--- config.mk ---
export PLATFORM = asap7
export DESIGN_NAME = ibus_rr_arb
export DESIGN_NICKNAME = d
export VERILOG_FILES = /design/src/rtl/ibus_rr_arb_pkg.sv /design/src/rtl/ibus_rr_arb_rr_pick.sv /design/src/rtl/ibus_rr_arb.sv
export SDC_FILE = /design/constraint.sdc
export NUM_CORES = 1
export LEC_CHECK = 0
export BUFFER_PORTS_ARGS = -buffer_cell BUFx3_ASAP7_75t_R
export CAP_MARGIN = 10
export CORE_MARGIN = 1.2
export CORE_UTILIZATION = 47
export CORNER = TC
export CTS_BUF_LIST = BUFx8_ASAP7_75t_R
export CTS_CLUSTER_SIZE = 25
export DETAILED_ROUTE_END_ITERATION = 12
export HOLD_SLACK_MARGIN = 8.0
export MAX_ROUTING_LAYER = M5
export PLACE_DENSITY = 0.92
export SETUP_SLACK_MARGIN = 15.0
export SKIP_LAST_GASP = 1
export SLEW_MARGIN = 40
export SYNTH_ARGS = -nofsm -noshare
export SYNTH_HDL_FRONTEND = slang
export SYNTH_SLANG_ARGS = --single-unit
--- constraint.sdc ---
# times in ps, capacitances in fF
create_clock -name wb_clk -period 633 [get_ports wb_clk]
set_input_delay 126.6 -clock wb_clk [delete_from_list [all_inputs] [get_ports wb_clk]]
set_output_delay 126.6 -clock wb_clk [all_outputs]
set_load 0.5 [all_outputs]
--- src/rtl/ibus_rr_arb_pkg.sv ---
// Shared types and helpers for the instruction-bus round-robin arbiter.
package ibus_rr_arb_pkg;

  typedef enum logic {
    ST_IDLE = 1'b0,
    ST_BUSY = 1'b1
  } arb_state_e;

  // Bits needed to hold 0..max_val, never less than one bit.
  function automatic int unsigned cnt_width(input int unsigned max_val);
    int unsigned w;
    w = $clog2(max_val + 1);
    return (w < 1) ? 1 : w;
  endfunction

endpackage

--- src/rtl/ibus_rr_arb_rr_pick.sv ---
// Rotating-priority picker: first requester at index >= ptr, wrapping mod N.
module ibus_rr_arb_rr_pick #(
  parameter int N  = 4,
  parameter int PW = 2
) (
  input  logic [N-1:0]  req_i,
  input  logic [PW-1:0] ptr_i,
  output logic [N-1:0]  gnt_o,
  output logic [PW-1:0] idx_o,
  output logic          any_o
);

  // Walk the ring starting at ptr and take the first active request.
  always_comb begin
    gnt_o = '0;
    idx_o = '0;
    any_o = 1'b0;
    for (int k = 0; k < N; k++) begin
      int j;
      j = int'(ptr_i) + k;
      if (j >= N) j = j - N;
      if (!any_o && req_i[j]) begin
        any_o    = 1'b1;
        gnt_o[j] = 1'b1;
        idx_o    = PW'(j);
      end
    end
  end

endmodule

--- src/rtl/ibus_rr_arb.sv ---
// N-port round-robin read arbiter in front of a single read-only Wishbone slave.
// A grant is held for one whole slave cycle; priority rotates past the served
// master whether the cycle ended by ack, master abort or watchdog error.
//
// state | meaning
// IDLE  | no slave cycle; picks the next requester from ptr
// BUSY  | grant held, x_cyc follows the granted master's m_cyc
module ibus_rr_arb
  import ibus_rr_arb_pkg::*;
#(
  parameter int          N       = 4,
  parameter int          AW      = 32,
  parameter int          DW      = 32,
  parameter int unsigned TIMEOUT = 255
) (
  input  logic            wb_clk,
  input  logic            wb_rst_n,
  input  logic [N-1:0]    m_cyc,
  input  logic [N*AW-1:0] m_adr,
  output logic [N-1:0]    m_ack,
  output logic [N-1:0]    m_err,
  output logic [DW-1:0]   m_rdt,
  output logic            x_cyc,
  output logic [AW-1:0]   x_adr,
  input  logic            x_ack,
  input  logic [DW-1:0]   x_rdt,
  output logic [N-1:0]    grant,
  output logic            busy
);

  localparam int PW = $clog2(N);
  localparam int WW = cnt_width(TIMEOUT);
  // Last count before the watchdog fires; only meaningful when TIMEOUT > 0.
  localparam logic [WW-1:0] WDOG_LAST = WW'((TIMEOUT > 0) ? TIMEOUT - 1 : 0);
  localparam logic [WW-1:0] WDOG_MAX  = WW'(TIMEOUT);

  arb_state_e    state_q;
  logic [N-1:0]  grant_q;
  logic [PW-1:0] gidx_q;
  logic [PW-1:0] ptr_q;
  logic [WW-1:0] wdog_q;
  logic [N-1:0]  err_q;

  logic [N-1:0]  pick_gnt;
  logic [PW-1:0] pick_idx;
  logic          pick_any;

  logic          in_busy;
  logic          ack_hit;
  logic          wdog_fire;
  logic [PW-1:0] ptr_nxt;

  ibus_rr_arb_rr_pick #(
    .N  (N),
    .PW (PW)
  ) u_pick (
    .req_i (m_cyc),
    .ptr_i (ptr_q),
    .gnt_o (pick_gnt),
    .idx_o (pick_idx),
    .any_o (pick_any)
  );

  // Slave-side muxing and zero-latency ack return, all from the registered grant.
  always_comb begin
    in_busy   = (state_q == ST_BUSY);
    x_cyc     = in_busy & m_cyc[gidx_q];
    x_adr     = in_busy ? m_adr[gidx_q*AW +: AW] : '0;
    ack_hit   = x_cyc & x_ack;
    m_ack     = ack_hit ? grant_q : '0;
    m_err     = err_q;
    m_rdt     = x_rdt;
    grant     = grant_q;
    busy      = x_cyc;
    wdog_fire = (TIMEOUT != 0) && x_cyc && !x_ack && (wdog_q == WDOG_LAST);
    ptr_nxt   = (gidx_q == PW'(N - 1)) ? '0 : gidx_q + 1'b1;
  end

  // Arbitration FSM with grant, pointer, watchdog and error-pulse registers.
  always_ff @(posedge wb_clk or negedge wb_rst_n) begin
    if (!wb_rst_n) begin
      state_q <= ST_IDLE;
      grant_q <= '0;
      gidx_q  <= '0;
      ptr_q   <= '0;
      wdog_q  <= '0;
      err_q   <= '0;
    end else begin
      err_q <= '0;
      case (state_q)
        ST_IDLE: begin
          if (pick_any) begin
            grant_q <= pick_gnt;
            gidx_q  <= pick_idx;
            wdog_q  <= '0;
            state_q <= ST_BUSY;
          end
        end
        ST_BUSY: begin
          // Ack, master abort (x_cyc low) and timeout all close the cycle the
          // same way; ack has precedence because wdog_fire excludes x_ack.
          if (!x_cyc || ack_hit || wdog_fire) begin
            if (wdog_fire) err_q <= grant_q;
            grant_q <= '0;
            ptr_q   <= ptr_nxt;
            wdog_q  <= '0;
            state_q <= ST_IDLE;
          end else if (wdog_q != WDOG_MAX) begin
            wdog_q <= wdog_q + 1'b1;
          end
        end
        default: begin
          grant_q <= '0;
          wdog_q  <= '0;
          state_q <= ST_IDLE;
        end
      endcase
    end
  end

endmodule

### After elaboration in Yosys (flattened, before gate mapping)

Index checks and enable logic that the tools add are counted.

| cells by class | value |
|---|---|
| bitwise operators | 6 |
| $add $sub $neg | 9 |
| magnitude comparators | 13 |
| shifts and indexed selects | 1 |
| muxes and demuxes | 54 |
| reductions and logical operators | 20 |
| equal/unequal tests | 6 |

Operators with widths:

| kind | count |
|---|---|
| 2-to-1 mux 32 bit | 5 |
| >= comparator 32 x 1 -> 1 bit, second input constant | 4 |
| < comparator 32 x 4 -> 1 bit, second input constant | 4 |
| indexed part select 128 x 8 -> 32 bit | 1 |
| >= comparator 32 x 4 -> 1 bit, second input constant | 3 |
| subtractor 32 x 4 -> 32 bit, second input constant | 3 |
| 2-to-1 mux 4 bit | 10 |
| 2-to-1 mux 8 bit | 3 |
| 2-to-1 mux 1 bit | 19 |
| case mux 8 bit (2 select lines) | 1 |
| bitwise OR 4 bit | 3 |
| binary-select mux 1 bit (select 2 bit) | 5 |
| 2-to-1 mux 2 bit | 5 |
| logical AND 1 bit | 9 |
| adder 8 x 1 -> 8 bit, second input constant | 1 |
| demux 1 bit (select 2 bit) | 4 |
| equality test 8 bit, second input constant | 1 |
| != test 8 bit, second input constant | 1 |
| case mux 4 bit (2 select lines) | 1 |
| AND reduction 2 bit | 4 |
| adder 2 x 2 -> 3 bit, second input constant | 2 |
| zero test 1 bit | 5 |
| subtractor 2 x 3 -> 4 bit, second input constant | 1 |
| adder 2 x 1 -> 3 bit, second input constant | 1 |
| 11 further kinds | 13 |

| storage, ports and cells | value |
|---|---|
| flip-flop bits (word level) | 21 |
| bits of input ports | 167 |

### Longest topological paths before layout

Gate-level depths: netlist of run 1.

| logic depth | value |
|---|---|
| depth in word-level cells | 17 |
| mapped depth | 8 |

### By module

From an unflattened synthesis of run 1, not the netlist that was laid out.

| unflattened totals | value |
|---|---|
| cell total of the unflattened synthesis | 410 |
| area, all modules | 43.186 um2 |

Modules (own cells, without submodules):

| module | instances | area an instance (um2) | cells each |
|---|---|---|---|
| ibus_rr_arb | 1 | 39.949 | 381 |
| ibus_rr_arb_rr_pick | 1 | 3.237 | 29 |

### Worst setup path after synthesis of run 1

No wires, ideal clock.

| path | value |
|---|---|
| path type | input-to-output |
| start point | input m_cyc[0] |
| end point | output x_cyc |
| cell stages on the path | 7 |
| buffers on the path | 3 |
| arrival time | 282.8 ps |
| slack | 223.6 ps |
| path through | BUFx2 > NAND2x1 > OA21x2 > NAND2x1 > OA211x2 > BUFx2 > BUFx2 |

| on the way | value |
|---|---|
| cells in the longest elaborated chain, start to end | 3 |

RTL lines:

| element | RTL line | text |
|---|---|---|
| start: declaration | ibus_rr_arb.sv:18 | `input logic [N-1:0] m_cyc,` |
| binary-select mux 1 bit (select 2 bit) | ibus_rr_arb.sv:67 | `x_cyc = in_busy & m_cyc[gidx_q];` |
| 2-to-1 mux 1 bit (implied by the code) | ibus_rr_arb.sv:67 |  |
| AND 1 bit | ibus_rr_arb.sv:67 |  |
| end: declaration | ibus_rr_arb.sv:23 | `output logic x_cyc,` |

Every way passes these cells. The select of a mux whose other input is x is not followed.

### Worst setup path in the final report of run 1

| path | value |
|---|---|
| start point | register gidx_q[0] |
| end point | output m_ack[0] |

| on the way | value |
|---|---|
| cells in the longest elaborated chain, start to end | 5 |

RTL lines:

| element | RTL line | text |
|---|---|---|
| start: declaration | ibus_rr_arb.sv:39 | `logic [PW-1:0] gidx_q;` |
| start signal: assignment | ibus_rr_arb.sv:94 | `gidx_q <= pick_idx;` |
| binary-select mux 1 bit (select 2 bit) | ibus_rr_arb.sv:67 |  |
| 2-to-1 mux 1 bit (implied by the code) | ibus_rr_arb.sv:67 |  |
| AND 1 bit | ibus_rr_arb.sv:67 |  |
| AND 1 bit | ibus_rr_arb.sv:69 | `ack_hit = x_cyc & x_ack;` |
| 2-to-1 mux 4 bit | ibus_rr_arb.sv:70 | `m_ack = ack_hit ? grant_q : '0;` |
| end: declaration | ibus_rr_arb.sv:20 | `output logic [N-1:0] m_ack,` |

Every way passes these cells. The select of a mux whose other input is x is not followed.

==> impl_metrics.toml, run 1 <==
[status]
run_status = "finished, final reports clean"

[yosys]
netlist_area_um2 = 40.59
yosysTopAreaCell = "DFFASRHQNx1"
synth_common_cells = "78 x AO21x1, 67 x AND2x2, 62 x BUFx2, 37 x OA211x2, 35 x OR2x2"
yosysTopAreaCellShare = 0.1961
ys_types = 31
ys_warn_count = 1
synthCells = 386
ys_seq_area_frac = 0.1961
avgSynthCellArea_um2 = 0.1052
ys_async_sr_fraction = 1.000
synth.most_common_cell = "AO21x1"
synthFlopType = "DFFASRHQNx1"
yosys_register_bits = 21
ys_top_cells_by_area = "DFFASRHQNx1 20%, AO21x1 17%, AND2x2 14%"

[worst_setup_path]
reg2reg_slack_ps = 238
reg2reg_depth = 7
crit_path_start_kind = "register"
arrival_ps = 371
endpoint_kind = "output pin"
worstPathRequired_ps = 506
r2r-end = "wdog_q[2]"
crit_path_max_fanout = 70
crit_start = "gidx_q[0]"
path_class = "register to output pin"
crit_end = "m_ack[0]"
r2r-start = "gidx_q[0]"

[final_layout]
fill_cells = 454
layout-drive-gt1-share = 0.6479
diodes = 0
fin_nets = 702
seq_area_um2 = 7.961
multi_input_area_um2 = 26.99
finalCoreUtilization = 0.6824
syn_to_final_growth_pct = 38.33

[die]
initial_core_util = 0.4934
die_x_um = 11.69
rows = 33
coreArea_um2 = 82.27
ios = 245
dieArea_um2 = 136.7
dieHeight_um = 11.69

[sta]
rsz0062_at_grt = "false"
slew_viol_final = 0
setup_viol = 0
fmax_mhz = 2009
hold_slack_ps = 57.61
hold_violations = 0
tns_ps = 0
min_period_over_period = 0.7863
finClkSkew_ps = 1.770
fin_crit_ps = 497.7
tightest_slew_ps = 186.5
slew_headroom = 0.4172

[global_routing]
grt_overflow = 0
grt_start_max_net_pins = 71
grt_pass1_vias = 4015
track_usage = 0.1401
grt_pass1_wl_um = 1916

[cts]
clk_pin_slew_ps = 16
cts_buffer_depth = 2
cts.sink_count = 21
postCtsSetupRepairBufs = 0
cts_tree = "done"
cts_max_level = 1
insertion_delay_ps = 45
cts_buffers = 3
cts_root_buffer = "BUFx8"
cts_hold_buffers = 0
cts_resized = 0

[routing]
vias = 3994
routedWlPerCell_um = 2.062
drtPass1Iterations = 4
wl_m3_um = 521
first_iter_violations = 119
via_per_inst = 6.657
drc_errors = 0
wl_m2_um = 335
wl_m4_um = 277
ant_nets = 0
wl_um = 1237

[power]
power_mw = 0.4650
leakagePower_nw = 51.07
powerDensity_nw_per_um2 = 8282
ir_drop_mv = 3.653

[placement]
dp_hpwl_um = 1045
numPortBuffers = 180
place.gp.congestion = 0.6276

[job]
max_cap_violations = 0

[hold_path]
hold_class = "register to register"
-- how the worst min path moves through the flow --
stage | from | end | slack (ps) | cells after the start
after floorplan | grant[0] | m_err[0] | 57 | 1
after global placement | grant[3] | m_err[3] | 58 | 1
after detailed placement | grant[3] | m_err[3] | 59 | 1
after CTS | grant[3] | m_err[3] | 57 | 1
after global routing | grant[2] | m_err[2] | 61 | 1
final | grant[3] | m_err[3] | 58 | 1
-- logic make-up (layout without fill, tap and decap cells) --
| group | Yosys count | after routing | share of synthesized area |
|---|---|---|---|
| AO/OA/AOI/OAI | 141 | 141 | 0.3534 |
| AND/OR/NAND/NOR | 136 | 136 | 0.2996 |
| buffers and inverters | 84 | 212 | 0.1379 |
| flip-flops | 21 | 21 | 0.1961 |
| XOR/XNOR | 3 | 3 | 0.01185 |
| other | 1 | 21 | 0.001078 |
-- per-stage QoR --
| stage | setup slack [ps] | instance area [um2] | cells |
|---|---|---|---|
| after floorplan | 223.6 | 41.47 | 406 |
| after global placement | 217.4 | 54.60 | 590 |
| after detailed placement | 214.1 | 55.36 | 594 |
| after CTS | 161.8 | 55.94 | 598 |
| after global routing | 143.2 | 56.15 | 600 |
| final | 135.3 | 56.15 | 600 |
-- layer usage --
layer / GRT usage / share of wire / vias to the layer above
M7: - / 0 / -
M6: - / 0 / 0
M5: 0.04949 / 0.082 / 0
M4: 0.1094 / 0.22 / 144
M3: 0.1963 / 0.42 / 360
M2: 0.1810 / 0.27 / 1927
M1: - / - / 1563
-- power by group --
part | internal [mW] | switching (mW)
sequential | 0.0406 | 0.0121
combinational | 0.233 | 0.150
clock | 0.0166 | 0.0127
total | 0.290 | 0.174
-- flip-flops by register name, indices dropped and copies added, names as in the netlist --
signal / cells
grant: 4
ptr_q: 2
m_err: 4
gidx_q: 2
in_busy: 1
wdog_q: 8
-- critical path: stages (launching register included) --
cell and delay, ps:
DFFASRHQNx1 65, BUFx3 52, NAND2x1 41, OA21x2 34, NAND2x1 12, OA211x2 46, AND3x1 22, BUFx3 17
-- area by class of cell --
class / count / area share
multi-input cells: 280 / 0.4807
repair buffers: 188 / 0.3007
flip-flops and latches: 21 / 0.1418
well taps: 66 / 0.03428
tie cells: 21 / 0.01636
inverters: 20 / 0.01584
clock buffers: 3 / 0.009348
clock inverters: 1 / 0.001039
-- cells in the final DEF (no fill, tap or decap), drive strengths merged --
cell type	netlist	layout
OAI22	2	2
OR4	2	2
OR2	35	35
DFFASRHQN	21	21
AO22	4	4
OAI21	7	7
OR3	6	6
AND2	67	67
INV	20	21
NOR3	1	1
AOI22	1	1
NOR2	6	6
XNOR2	1	1
TIEHI	1	21
AND4	1	1
BUF	64	191
OA21	6	6
AND3	8	8
AOI211	1	1
AO32	3	3
XOR2	2	2
OA22	1	1
AO221	1	1
OA211	37	37
AO21	78	78
NAND2	10	10
Note: power is estimated with default switching activity, not from simulation.
==> run 2, diff against run 1 <==
CORE_UTILIZATION = 43   (was 47)
PLACE_DENSITY = 0.86   (was 0.92)
clock period = 513 ps   (was 633 ps; I/O delays follow)
==> impl_metrics.toml, run 2 (same netlist as run 1, synthesis figures left out) <==
[final_layout]
top_register = "wdog_q"
fin_nets = 700
diodes = 0
layout-drive-gt1-share = 0.6466
largest_reg_flops = 8
fin_cells = 602
final_area_um2 = 55.94
syn_to_final_growth_pct = 37.82
layout_commonest_cell = "BUFx3"
final_cell_mix = "184 x BUFx3, 78 x AO21x1, 67 x AND2x2"

[sta]
fmax_mhz = 2180
setup_viol = 0
fin_crit_ps = 458.8
rsz0062_at_grt = "false"
slew_viol_final = 0
hold_slack_ps = 57.64
hold_violations = 0
min_period_over_period = 0.8943
tns_ps = 0
finClkSkew_ps = 2.216
slew_headroom = 0.4588
tightest_slew_ps = 173.2

[placement]
place.gp.congestion = 0.6466
place_area_um2 = 55.36
dp_cells = 598
numPortBuffers = 180
dp_hpwl_um = 1020

[hold_path]
hp-start = "grant[0]"
hold_class = "register to register"
holdPathEnd = "m_err[0]"
hold_depth = 1

[worst_setup_path]
r2r-end = "wdog_q[2]"
crit_path_max_fanout = 70
reg2reg_slack_ps = 132
arrival_ps = 356
r2r-start = "gidx_q[0]"
worstPathRequired_ps = 410
reg2reg_depth = 7
crit_path_start_kind = "register"
path_class = "register to output pin"
endpoint_kind = "output pin"

[cts]
cts_buffer_depth = 2
cts_tree = "done"
cts.sink_count = 21
cts_hold_buffers = 0
insertion_delay_ps = 45
cts_resized = 0
cts_root_buffer = "BUFx8"
postCtsSetupRepairBufs = 0
cts_max_level = 1
clk_pin_slew_ps = 16
cts_buffers = 3

[routing]
first_iter_violations = 98
routedWlPerCell_um = 2.002
wl_m4_um = 261
wl_m2_um = 346
ant_nets = 0
via_per_inst = 6.545
drc_errors = 0
drtPass1Iterations = 3
vias = 3940
wl_um = 1205
wl_m3_um = 517
highest_layer = "M5"

[power]
power_mw = 0.5659
powerDensity_nw_per_um2 = 10120
leakagePower_nw = 50.62
ir_drop_mv = 3.579

[status]
run_status = "finished, final reports clean"

[die]
dieHeight_um = 12.12
rows = 35
die_x_um = 12.12
dieArea_um2 = 146.8
coreArea_um2 = 91.34
ios = 245
initial_core_util = 0.4444

[global_routing]
grt_pass1_vias = 3966
track_usage = 0.1268
grt_start_max_net_pins = 71
grt_pass1_wl_um = 1895
grt_overflow = 0

[job]
max_cap_violations = 0
## run 2: cell types whose count changed in the layout (fill, tap and decap cells not counted), sizes merged
cell and delta:
BUF -2
## run 2: worst max path at each step
stage	slack [ps]	endpoint	cells after the start	from
3_5_place_dp	120	m_ack[2]	7	gidx_q[0]
4_1_cts	70	m_ack[2]	7	gidx_q[0]
2_1_floorplan	152	x_cyc	7	m_cyc[0]
3_3_place_gp	125	m_ack[1]	7	gidx_q[0]
5_1_grt	45	m_ack[0]	7	gidx_q[0]
6_report	54	m_ack[2]	7	gidx_q[0]
## run 2: worst max-delay path, cell delays in order, from the launching register on
cell	delay, ps
DFFASRHQNx1	65
BUFx3	54
NAND2x1	38
OA21x2	32
NAND2x1	9
OA211x2	45
AND3x1	22
BUFx3	17
## run 2: report_power, final
group	leakage (nW)	switching [mW]	internal, mW
registers	3.21	0.0193	0.0501
clock network	0.767	0.0156	0.0204
logic	46.6	0.178	0.282
total	50.6	0.213	0.353
## run 2: per-layer routing
layer	GRT usage	vias up
M4	0.09952	130
M1	-	1559
M6	-	0
M7	-	-
M2	0.1703	1924
M5	0.03382	0
M3	0.1795	327
## run 2: cell type report
class                   count  area [um2]
clock buffers               3      0.5249
clock inverters             1     0.05832
fillers                   514       35.40
inverters                  20      0.8894
multi-input cells         280       26.99
flip-flops and latches     21       7.961
well taps                  70       2.041
tie cells                  21      0.9185
repair buffers            186       16.56
## run 2: through the flow
step / worst slack, ps / util
after floorplan: 151.6 / -
after global placement: 125.4 / 0.6010
after detailed placement: 119.9 / 0.6061
after CTS: 69.68 / 0.6125
after global routing: 45.12 / 0.6125
final: 54.21 / 0.6125
==> run 3, diff against run 2 <==
ABC_AREA = 1   (was unset)
CORE_UTILIZATION = 45   (was 43)
==> impl_metrics.toml, run 3 <==
[status]
run_status = "finished, final reports clean"

[final_layout]
final_cell_mix = "185 x BUFx3, 160 x OA21x2, 34 x NOR2x1"
layout_commonest_cell = "BUFx3"
layout-drive-gt1-share = 0.6490
fin_nets = 735
largest_reg_flops = 8
fin_cells = 641
top_register = "wdog_q"
syn_to_final_growth_pct = 32.86
finalCoreUtilization = 0.6130
diodes = 0
fill_cells = 551

[cts]
insertion_delay_ps = 45
cts_root_buffer = "BUFx8"
cts_buffer_depth = 2
clk_pin_slew_ps = 16
cts_max_level = 1
cts_buffers = 3
cts_tree = "done"
postCtsSetupRepairBufs = 0
cts_hold_buffers = 0
cts.sink_count = 21
cts_resized = 0

[routing]
wl_m3_um = 578
drc_errors = 0
drtPass1Iterations = 4
via_per_inst = 6.872
wl_m2_um = 450
first_iter_violations = 104
wl_um = 1295
wl_m4_um = 134
routedWlPerCell_um = 2.020
vias = 4405
ant_nets = 0

[sta]
slew_headroom = 0.6668
fmax_mhz = 2338
slew_viol_final = 0
min_period_over_period = 0.8336
fin_crit_ps = 427.6
tightest_slew_ps = 106.6
setup_viol = 0
rsz0062_at_grt = "false"
finClkSkew_ps = 2.063
hold_slack_ps = 56.83
hold_violations = 0
tns_ps = 0

[yosys]
ys_seq_area_frac = 0.1711
synthFlopType = "DFFASRHQNx1"
yosysTopAreaCell = "OA21x2"
ys_async_sr_fraction = 1.000
ys_types = 25
yosys_register_bits = 21
synth.most_common_cell = "OA21x2"
avgSynthCellArea_um2 = 0.1111
synthCells = 419
ys_warn_count = 1
netlist_area_um2 = 46.54
synth_common_cells = "160 x OA21x2, 60 x BUFx2, 34 x NOR2x1, 30 x OAI21x1, 28 x NAND2x1"
yosysTopAreaCellShare = 0.3509
ys_top_cells_by_area = "OA21x2 35%, DFFASRHQNx1 17%, BUFx2 9.4%"

[die]
die_x_um = 12.57
dieArea_um2 = 158.0
ios = 245
dieHeight_um = 12.57
initial_core_util = 0.4613
coreArea_um2 = 100.9
rows = 37

[global_routing]
track_usage = 0.1224
grt_start_max_net_pins = 71
grt_pass1_wl_um = 2015
grt_pass1_vias = 4249
grt_overflow = 0

[worst_setup_path]
crit_path_start_kind = "register"
path_class = "register to output pin"
endpoint_kind = "output pin"
crit_path_max_fanout = 70
r2r-start = "ptr_q[0]"
worstPathRequired_ps = 410
crit_start = "gidx_q[0]"
arrival_ps = 325
reg2reg_slack_ps = 144

[hold_path]
hp-start = "wdog_q[5]"
hold_class = "register to register"

[power]
ir_drop_mv = 4.118
powerDensity_nw_per_um2 = 12270
leakagePower_nw = 53.92

[placement]
dp_cells = 637
dp_hpwl_um = 1064
numPortBuffers = 180
place.gp.congestion = 0.5988

[job]
max_cap_violations = 0
run 3: critical path: stages, from the launching register on:
cell	delay [ps]
DFFASRHQNx1	66
BUFx6f	51
NOR2x1	27
AOI211x1	22
OAI21x1	24
INVx1	34
AND3x1	33
BUFx3	17
run 3: metal layers:
layer,global-route usage,part of all wire,up-vias
M1,-,-,1681
M2,0.2032,0.35,2219
M3,0.1739,0.45,346
M4,0.02726,0.10,159
M5,0.05893,0.10,0
M6,-,0,0
M7,-,0,-
run 3: kinds of logic (layout without fill, tap and decap cells):
group | count (synthesis) | count (layout) | share of synthesized area
AO/OA/AOI/OAI | 210 | 210 | 0.4787
AND/OR/NAND/NOR | 91 | 91 | 0.1939
buffers and inverters | 88 | 216 | 0.1278
flip-flops | 21 | 21 | 0.1711
XOR/XNOR | 8 | 8 | 0.02757
other | 1 | 21 | 0.0009398
run 3: report_power, final:
group | switching [mW] | internal [mW] | leakage (nW)
Combinational | 0.318 | 0.344 | 49.9
Clock | 0.0161 | 0.0204 | 0.767
Sequential | 0.0103 | 0.0498 | 3.21
run 3: cell type report:
class,instances,area [um2],area share
tap,74,2.158,0.03490
sequential,21,7.961,0.1287
multi-input combinational,309,32.59,0.5270
clock buffer,3,0.5249,0.008489
tie,21,0.9185,0.01485
inverter,25,1.152,0.01863
clock inverter,1,0.05832,0.0009432
timing repair buffer,187,16.48,0.2664
run 3: final timing paths:
check	end	depth (start not counted)
min	wdog_q[5]	1
max in group asynchronous	ptr_q[1]	1
min reg2reg	wdog_q[5]	1
max	m_ack[0]	7
min in group asynchronous	wdog_q[5]	1
max reg2reg	wdog_q[2]	9
run 3: through the flow:
| step | setup slack, ps | cell area [um2] | power (mW) |
|---|---|---|---|
| finish | 85.35 | 61.83 | 0.7588 |
| global route | 69.97 | 61.83 | 0.7909 |
| CTS | 84.92 | 61.83 | 0.7609 |
| detailed placement | 134.8 | 61.25 | 0.7241 |
| global placement | 140.4 | 61.25 | 0.7172 |
| floorplan | 198.7 | 47.41 | 0.6002 |
